File: src/rtl/external_bus_arbiter.sv
// rtl/external_bus_arbiter.sv - two-master round-robin arbiter and sequencer for the 16-bit external bus
//
// Purpose: grants the shared peripheral bus to one of two masters at a time.
// It drives a single registered transaction onto the bus, then returns the
// captured read data and a one-cycle done pulse to the owning master.
//
// Optional feature macro: ARB_TIMEOUT_EN
//   When defined, a transaction is aborted after TIMEOUT_CYCLES bus cycles
//   without acknowledge. The owner then gets done and error together, with
//   zero read data. When undefined, the bus waits for acknowledge forever
//   and mN_error stays 0.
//
// Ports:
//   clk_clk, reset_reset_n          clock, asynchronous active-low reset
//   mN_request/address/byte_enable/rw/write_data   master N request and fields
//   mN_grant, mN_done, mN_error, mN_read_data      master N status and return data
//   address, bus_enable, byte_enable, rw, write_data   registered shared bus
//   acknowledge, read_data           peripheral response

module external_bus_arbiter #(
  parameter int TIMEOUT_CYCLES = 16
) (
  input  logic        clk_clk,
  input  logic        reset_reset_n,
  input  logic        m0_request,
  input  logic [18:0] m0_address,
  input  logic [1:0]  m0_byte_enable,
  input  logic        m0_rw,
  input  logic [15:0] m0_write_data,
  output logic        m0_grant,
  output logic        m0_done,
  output logic        m0_error,
  output logic [15:0] m0_read_data,
  input  logic        m1_request,
  input  logic [18:0] m1_address,
  input  logic [1:0]  m1_byte_enable,
  input  logic        m1_rw,
  input  logic [15:0] m1_write_data,
  output logic        m1_grant,
  output logic        m1_done,
  output logic        m1_error,
  output logic [15:0] m1_read_data,
  output logic [18:0] address,
  output logic        bus_enable,
  output logic [1:0]  byte_enable,
  output logic        rw,
  output logic [15:0] write_data,
  input  logic        acknowledge,
  input  logic [15:0] read_data
);

  localparam logic [0:0] IDLE = 1'b0;
  localparam logic [0:0] BUS  = 1'b1;

  // The timeout count is only 8 bits wide, so anything outside 1..255 is unusable.
  if (TIMEOUT_CYCLES < 1 || TIMEOUT_CYCLES > 255) begin : g_bad_timeout
    $error("external_bus_arbiter: TIMEOUT_CYCLES must be 1..255");
  end

  logic [0:0] state;
  logic       owner;      // 0 = master 0, 1 = master 1
  logic       last;       // master served most recently
  logic       winner;
  logic       timed_out;
  logic       finish;

  // When both masters request, the one not served last wins.
  assign winner = (m0_request && m1_request) ? ~last : m1_request;

`ifdef ARB_TIMEOUT_EN
  localparam logic [7:0] LAST_COUNT = 8'(TIMEOUT_CYCLES - 1);

  logic [7:0] count;

  // An acknowledge on the final cycle takes priority over the abort.
  assign timed_out = (state == BUS) && !acknowledge && (count == LAST_COUNT);

  always_ff @(posedge clk_clk or negedge reset_reset_n) begin
    if (!reset_reset_n) begin
      count <= 8'd0;
    end else if (state == IDLE) begin
      count <= 8'd0;
    end else if (!acknowledge && !timed_out) begin
      count <= count + 8'd1;
    end
  end
`else
  assign timed_out = 1'b0;
`endif

  assign finish = (state == BUS) && (acknowledge || timed_out);

  // Grants follow the registered strobe, so they drop with it on reset and completion.
  assign m0_grant = bus_enable & ~owner;
  assign m1_grant = bus_enable & owner;

  always_ff @(posedge clk_clk or negedge reset_reset_n) begin
    if (!reset_reset_n) begin
      state        <= IDLE;
      owner        <= 1'b0;
      last         <= 1'b1;
      address      <= 19'd0;
      bus_enable   <= 1'b0;
      byte_enable  <= 2'd0;
      rw           <= 1'b0;
      write_data   <= 16'd0;
      m0_done      <= 1'b0;
      m1_done      <= 1'b0;
      m0_error     <= 1'b0;
      m1_error     <= 1'b0;
      m0_read_data <= 16'd0;
      m1_read_data <= 16'd0;
    end else begin
      m0_done  <= 1'b0;
      m1_done  <= 1'b0;
      m0_error <= 1'b0;
      m1_error <= 1'b0;
      case (state)
        IDLE: begin
          if (m0_request || m1_request) begin
            owner       <= winner;
            address     <= winner ? m1_address     : m0_address;
            byte_enable <= winner ? m1_byte_enable : m0_byte_enable;
            rw          <= winner ? m1_rw          : m0_rw;
            write_data  <= winner ? m1_write_data  : m0_write_data;
            bus_enable  <= 1'b1;
            state       <= BUS;
          end
        end
        BUS: begin
          if (finish) begin
            bus_enable <= 1'b0;
            last       <= owner;
            state      <= IDLE;
            // Writes also capture read_data; an aborted transaction returns zero.
            if (owner) begin
              m1_done      <= 1'b1;
              m1_error     <= timed_out;
              m1_read_data <= acknowledge ? read_data : 16'h0000;
            end else begin
              m0_done      <= 1'b1;
              m0_error     <= timed_out;
              m0_read_data <= acknowledge ? read_data : 16'h0000;
            end
          end
        end
        default: state <= IDLE;
      endcase
    end
  end

endmodule

File: config.mk
export PLATFORM = asap7
export DESIGN_NAME = external_bus_arbiter
export DESIGN_NICKNAME = d
export VERILOG_FILES = /design/src/rtl/external_bus_arbiter.sv
export SDC_FILE = /design/constraint.sdc
export NUM_CORES = 1
export LEC_CHECK = 0
export BUFFER_PORTS_ARGS = -buffer_cell BUFx3_ASAP7_75t_R
export CAP_MARGIN = 30
export CORE_AREA = 1 1 12.3 12.5
export CORNER = BC
export CTS_CLUSTER_DIAMETER = 8
export CTS_CLUSTER_SIZE = 12
export DETAILED_ROUTE_END_ITERATION = 16
export DIE_AREA = 0 0 13.3 13.5
export GPL_ROUTABILITY_DRIVEN = 0
export PLACE_DENSITY_LB_ADDON = 0.3
export SYNTH_ARGS = -nofsm -noshare
export SYNTH_HDL_FRONTEND = slang
export SYNTH_SLANG_ARGS = --single-unit
File: constraint.sdc
# times in ps, capacitances in fF
create_clock -name clk_clk -period 141 [get_ports clk_clk]
set_clock_uncertainty 10 [all_clocks]
set_input_delay 28.2 -clock clk_clk [delete_from_list [all_inputs] [get_ports clk_clk]]
set_output_delay 28.2 -clock clk_clk [all_outputs]
set_load 2 [all_outputs]
# Word level (Yosys, flattened, before mapping)
# Cells that the tools add are included.
dict set report word_totals {
  register_bits 76
  input_bits 97
  wordCells 45
}
dict set report classes {
  eq_ne 2
  n_mux 18
  bitwise 5
  n_reduce_logical 8
}
# op count
set op_table {}
lappend op_table {{16-bit two-way mux} 2}
lappend op_table {{19-bit two-way mux} 1}
lappend op_table {{1-bit two-way mux} 12}
lappend op_table {{2-bit AND reduction} 3}
lappend op_table {{3-bit AND reduction} 2}
lappend op_table {{1-bit one-hot mux with 2 select lines} 2}
lappend op_table {{1-bit inverter} 3}
lappend op_table {{1-bit AND} 2}
lappend op_table {{1-bit logical AND} 2}
lappend op_table {{2-bit two-way mux} 1}
lappend op_table {{2-bit by 1-bit inequality test with 1-bit output, second input constant} 1}
lappend op_table {{2-bit inequality test, second input constant} 1}
lappend op_table {{1-bit logical OR} 1}

# Longest topological paths before layout
# Gate-level depths: netlist (run 1).
dict set report logic_depth {
  word_depth 3
  mapped_depth 6
}

# Worst setup path before layout (run 1)
# No wires, ideal clock.
dict set report synth_timing {
  kind {reg2reg}
  start {register state}
  end {register address[0]}
  setup_ps 15.4
  t_arrival_ps 134.9
  required_ps 115.6
  setup_slack_ps -19.3
  stages_incl_launch_ff 7
  path_buffers 3
  period_less_slack_ps 160.3
  cell_sequence {DFFASRHQNx1 INVx2 OR2x2 BUFx6f BUFx12f BUFx12f AOI22x1}
}
dict set report synth_via {
  elab_chain_len 2
}
# item line_no
set synth_lines {}
lappend synth_lines {{start, declared} 60} ;# logic [0:0] state;
lappend synth_lines {{start signal, assigned} 99} ;# state <= IDLE;
lappend synth_lines {{start signal, assigned} 127} ;# state <= BUS;
lappend synth_lines {{start signal, assigned} 134} ;# state <= IDLE;
lappend synth_lines {{1-bit inverter (no line)} -}
lappend synth_lines {{2-bit AND reduction (no line)} -}
lappend synth_lines {{end signal, assigned} 122} ;# address <= winner ? m1_address : m0_address;
lappend synth_lines {{end, declared} 43} ;# output logic [18:0] address,
# No other way between the ends.
# A chain may end at the register's enable or synchronous reset.

# Worst setup path in the final report (run 1)
dict set report layout_timing {
  start {register owner}
  end {output m0_grant}
}
dict set report layout_via {
  elab_chain_len 2
}
# item line_no
set layout_lines {}
lappend layout_lines {{start, declared} 61} ;# logic owner;
lappend layout_lines {{start signal, assigned} 121} ;# owner <= winner;
lappend layout_lines {{1-bit inverter} 94} ;# assign m0_grant = bus_enable & ~owner;
lappend layout_lines {{1-bit AND} 94}
lappend layout_lines {{end, declared} 30} ;# output logic m0_grant,
# No other way between the ends.

==> results by group, run 1 <==
Run status
  • Failing checks: setup timing
  • Status: finished, violations left

Timing
  • RSZ-0062 raised after global routing: true
  • Worst-margin pin slew: 63.2 ps
  • Final setup violation count: 148
  • Post-route setup TNS: -1963 ps
  • Period utilization: 1.23
  • Final hold vios: 0
  • Min cycle time layout: 174 ps
  • Count of final max-slew check failures: 0
  • Relative slew margins: 0.803
  • Fmax achieved: 5.75 GHz
  • Min setup slack post-route: -32.9 ps

Logic synthesis
  • Synth top cells by count: 76 x DFFASRHQNx1, 76 x INVx1, 40 x AOI21x1
  • Cell taking the most area after synthesis: DFFASRHQNx1
  • Register bit total from synthesis: 76
  • Post-synth ARST share: 1.00
  • Cell Area, Synth: 55.8 um2
  • Synth top area share: 0.516
  • Prevailing post-synth register cell: DFFASRHQNx1
  • Sequential-to-total area share from yosys stat: 0.516
  • Synth warn: 1
  • Largest cells by area after synthesis: DFFASRHQNx1 52%, AOI22x1 9.9%, AOI21x1 8.4%
  • Count of cell types in the netlist: 22
  • Post-Syn Instances: 374
  • Synthesized area per cell: 0.149 um2

GRT
  • Total global routing overflow: 0
  • Largest net degree at the start of global routing: 18
  • Vias in the first global route: 5870
  • Global-route wire length before repair: 2.75 mm
  • GR Util All Layers: 0.121

Die
  • Die area: 180 um2
  • Initial Util: 0.438
  • Rows: 42
  • Core area: 127 um2
  • I/O pins: 174
  • Width of the die: 13.3 um
  • Height of the die: 13.5 um

CTS
  • Maximum root-to-sink buffer count: 2
  • Clock slew at reported path FFs: 18 ps
  • Clock Latency Late Sink: 46 ps
  • CTS buffer count: 9
  • H-tree levels: 3
  • TritonCTS clock tree: built
  • Clk sink count: 76
  • CTS root buf: BUFx4

Routing
  • DR pass1 iterations: 3
  • DR vias: 5907
  • Vias/cell: 5.84
  • Post-DR wirelength/cell: 1.86 um
  • WL final: 1.89 mm
  • Post-route DRC violation count: 0
  • M4 wire length: 199 um
  • Initial DRC Count: 62
  • Final ANT Viol Nets: 0
  • M2 Routed Length: 558 um
  • M3 wire len: 1.02 mm

Critical path
  • Setup crit end kind: primary output
  • Setup CP Type: flip-flop to primary output
  • Startpoint types: flip-flop
  • Worst EP required: 103 ps
  • Arr. time, crit path: 136 ps
  • Crit path max fanout: 3

Power and ir drop
  • Peak VDD IR: 26.8 mV
  • Total power: 3.85 mW
  • Static leakage: 58.9 nW
  • Power Density: 36500 mW/mm2

Layout
  • Proportion of layout cells with a drive suffix above 1: 0.575
  • Layout area overhead: 88.8%
  • Fillers: 484
  • Final nets: 1020
  • N_diodes: 0

Job
  • Maxcap violations: 0

Min path
  • Worst min path class: input pin to flip-flop

Place
  • HPWL after detailed placement: 1.04 mm
  • Port bufs: 171
-- where the power goes --
group / switching [mW] / leakage [nW] / internal (mW)
logic: 0.888 / 48.6 / 1.17
clock network: 0.287 / 1.35 / 0.268
registers: 0.138 / 8.99 / 1.09
total: 1.31 / 58.9 / 2.54
-- repair_timing --
action                                  4_1_cts  5_1_grt
cloned                                       14        2
pin swaps                                    10        6
hold buffers                                162       26
endpoints found under the hold margin        88       13
gates resized for setup                      65        8
endpoints found under the setup margin      148      149
setup buffers                                58       22
-- worst max-delay path: stages (launching register included) --
cell,delay (ps)
DFFASRHQNx1,45
BUFx3,19
AND2x4,15
BUFx6f,11
-- per-stage QoR --
| step | instance area (um2) | worst slack, ps | util | hold slack, ps | cells |
|---|---|---|---|---|---|
| 2_1_floorplan | 60.2 | -19.1 | - | -7.59 | 450 |
| 3_3_place_gp | 78.2 | -22.0 | 0.614 | 23.6 | 713 |
| 3_5_place_dp | 78.2 | -23.9 | 0.614 | 24.1 | 713 |
| 4_1_cts | 101 | -34.8 | 0.796 | -16.1 | 963 |
| 5_1_grt | 105 | -38.7 | 0.827 | 1.23 | 1012 |
| 6_report | 105 | -32.9 | 0.827 | 2.96 | 1012 |
-- cells in the final DEF, fill, tap and decap left out, drive strengths merged, types with 16 or more instances in the layout --
cell type / instances
AOI22: 38
TIEHI: 76
BUF: 498
AND3: 16
NOR2: 19
AO21: 31
NAND2: 38
AOI21: 40
INV: 82
DFFASRHQN: 76
-- cells by family after synthesis --
kind of cell,after synthesis,synth area share
compound gates,114,0.241
buf+inv,104,0.118
simple gates,78,0.122
flops,76,0.516
other cells,2,0.00157
-- routing by layer --
layer  up-vias  global-route usage  part of all wire
M7           -                   0                 0
M1        2211                   -                 -
M4         126              0.0366              0.11
M2        3112               0.237              0.30
M3         456               0.267              0.54
M5           2              0.0469             0.058
M6           0                   0                 0
-- state kept, by name (all words and copies together) (netlist names) --
register	flops
address	19
m0_read_data	16
m1_read_data	16
write_data	16
byte_enable	2
bus_enable	1
last	1
m0_done	1
m1_done	1
owner	1
rw	1
state	1
-- worst paths after layout --
path,start,to,slack (ps),cells after the start
setup / recovery,owner$_DFFE_PN0P_,m0_grant,-33,3
hold / removal,read_data[11],m1_read_data[11]$_DFFE_PN0P_,3,4
setup reg to reg,state$_DFF_PN0_,byte_enable[1]$_DFFE_PN0P_,-25,6
hold reg to reg,address[15]$_DFFE_PN0P_,address[15]$_DFFE_PN0P_,29,1
max in group asynchronous,reset_reset_n,last$_DFFE_PN1P_,65,4
min in group asynchronous,reset_reset_n,m1_read_data[6]$_DFFE_PN0P_,7,4
-- area by class of cell --
type	instances	area [um2]	share of cell area
well taps	84	2.45	0.0232
flip-flops and latches	76	28.8	0.273
multi-input cells	194	21.9	0.208
inverters	78	3.51	0.0334
repair buffers	485	43.4	0.412
clock buffers	13	1.52	0.0144
clock inverters	3	0.233	0.00221
repair inverters	1	0.0875	0.000830
tie cells	78	3.41	0.0324
Note: power is estimated with default switching activity, not from simulation.
==> run 2: changes to the inputs <==
Settings changed: ABC_CLOCK_PERIOD_IN_PS set to 141, BUFFER_PORTS_ARGS -buffer_cell BUFx3_ASAP7_75t_R to -buffer_cell BUFx2_ASAP7_75t_R.
==> run 2 against run 1 <==
The flow still finishes with violations (setup timing); first-iteration DRC count grew 45%; die area is the same; global-route usage grew 0.28 points; sequential power is essentially flat; cell area shrank 1.4%.
==> results by group, run 2 (synthesis gave the netlist of run 1 again) <==
Run status
  • Status: finished, violations left
  • Failing checks: setup timing

Die
  • Rows: 42
  • Core area: 127 um2
  • Width of the die: 13.3 um
  • Die area: 180 um2
  • Initial Util: 0.438
  • Height of the die: 13.5 um
  • I/O pins: 174

GRT
  • GR Util All Layers: 0.123
  • Largest net degree at the start of global routing: 26
  • Total global routing overflow: 0
  • Global-route wire length before repair: 2.81 mm
  • Vias in the first global route: 5824

Timing
  • Worst-margin pin slew: 47.9 ps
  • Hold Worst Slack: 3.88 ps
  • Count of final max-slew check failures: 0
  • Min setup slack post-route: -33.6 ps
  • Relative slew margins: 0.850
  • Final hold vios: 0
  • RSZ-0062 raised after global routing: true
  • Fmax achieved: 5.73 GHz
  • Period utilization: 1.24
  • Final setup violation count: 149
  • Min cycle time layout: 175 ps

Power and ir drop
  • Power Density: 36800 mW/mm2
  • Static leakage: 56.4 nW
  • Peak VDD IR: 29.3 mV

Routing
  • Final ANT Viol Nets: 0
  • Post-route DRC violation count: 0
  • Vias/cell: 5.96
  • Post-DR wirelength/cell: 1.89 um
  • WL final: 1.91 mm
  • DR pass1 iterations: 4
  • DR vias: 6023
  • Initial DRC Count: 90

Critical path
  • RR Endpoint: m0_read_data[5]$_DFFE_PN0P_
  • Reg2reg path depth: 5
  • Crit path max fanout: 3
  • R2R Path Start: state$_DFF_PN0_
  • Setup crit end kind: primary output
  • Worst EP required: 103 ps
  • Crit-path max cell delay: 45 ps
  • Slowest CP cell: DFFASRHQNx1
  • Worst path cell trace: BUFx3, AND2x4, BUFx6f
  • Flop2flop setup slack: -17 ps
  • Arr. time, crit path: 136 ps
  • Startpoint types: flip-flop
  • Setup CP Type: flip-flop to primary output

Min path
  • Worst min path class: input pin to flip-flop
  • Depth of the worst hold-timing path: 4
  • Hold-critical path endpoint: last$_DFFE_PN1P_
  • Worst Min Path Start: acknowledge

Layout
  • Most common cell after layout, fill and taps aside: BUFx2
  • N_diodes: 0
  • Max reg flops: 19
  • Final nets: 1019
  • Final cell count without fillers: 1011
  • Proportion of layout cells with a drive suffix above 1: 0.584
  • Commonest non-fill, non-tap cells in the layout: 286 x BUFx2, 163 x BUFx3, 76 x DFFASRHQNx1, 76 x TIEHIx1, 74 x INVx1
  • Layout area overhead: 86.2%
  • Register bank with the most flops: address

CTS
  • Clock Latency Late Sink: 46 ps
  • CTS root buf: BUFx4
  • CTS buffer count: 9
  • H-tree levels: 3
  • Maximum root-to-sink buffer count: 2
  • Clock slew at reported path FFs: 18 ps
  • Clk sink count: 76
  • TritonCTS clock tree: built

Place
  • HPWL after detailed placement: 1.00 mm
  • Port bufs: 171
  • Placed Cells incl. Taps: 708

Job
  • Maxcap violations: 0
[run 2: cell types whose count changed in the layout (fill, tap and decap cells not counted), moves of 3 or more]
cell / delta
BUFx2: +96
BUFx6f: -13
NAND2x1: -8
BUFx4f: +4
BUFx8: -3
BUFx12f: +5
NAND2x2: +8
BUFx3: -90
[run 2: worst max path at each step]
stage / start / endpoint / slack (ps) / cells after the start
2_1_floorplan: state$_DFF_PN0_ / address[0]$_DFFE_PN0P_ / -19 / 6
3_3_place_gp: state$_DFF_PN0_ / address[8]$_DFFE_PN0P_ / -16 / 5
3_5_place_dp: state$_DFF_PN0_ / address[8]$_DFFE_PN0P_ / -18 / 5
4_1_cts: owner$_DFFE_PN0P_ / m0_grant / -37 / 3
5_1_grt: owner$_DFFE_PN0P_ / m0_grant / -39 / 3
6_report: owner$_DFFE_PN0P_ / m0_grant / -34 / 3
[run 2: routing by layer]
layer,track usage,vias to the layer above,wire length [um]
M6,0,0,0
M4,0.0399,117,213
M5,0.0518,0,109
M3,0.268,519,1020
M7,0,-,0
M1,-,2210,-
M2,0.244,3177,563
[run 2: through the flow]
step	worst slack [ps]	utilization	setup TNS, ps	power, mW	area [um2]
2_1_floorplan	-19.1	-	-978	2.09	60.2
3_3_place_gp	-16.2	0.588	-764	2.51	74.8
3_5_place_dp	-18.2	0.588	-840	2.53	74.8
4_1_cts	-36.5	0.783	-1801	3.66	99.7
5_1_grt	-38.7	0.816	-2521	3.93	104
6_report	-33.6	0.816	-1960	3.82	104
[run 2: power by group]
group / internal (mW) / leakage, nW / switching (mW)
registers: 1.09 / 8.99 / 0.139
clock network: 0.240 / 1.22 / 0.288
logic: 1.16 / 46.2 / 0.901
[run 2: area by class of cell]
cell class	count	area [um2]
clock buffers	13	1.37
clock inverters	3	0.248
fillers	510	23.5
inverters	78	3.51
multi-input cells	195	22.5
flip-flops and latches	76	28.8
well taps	84	2.45
tie cells	78	3.41
repair buffers	483	41.5
repair inverters	1	0.0875
[run 2: repair_timing]
action,4_1_cts,5_1_grt
setup buffers,64,21
pin swaps,19,6
hold buffers,163,24
cloned,16,0
setup endpoints to repair,148,150
resized for setup,146,16
endpoints found under the hold margin,84,12
[run 2: worst max-delay path: cells and delay by family, from the launching register on]
family	cells	cell delay [ps]
flops	1	45
buf+inv	2	30
simple gates	1	14
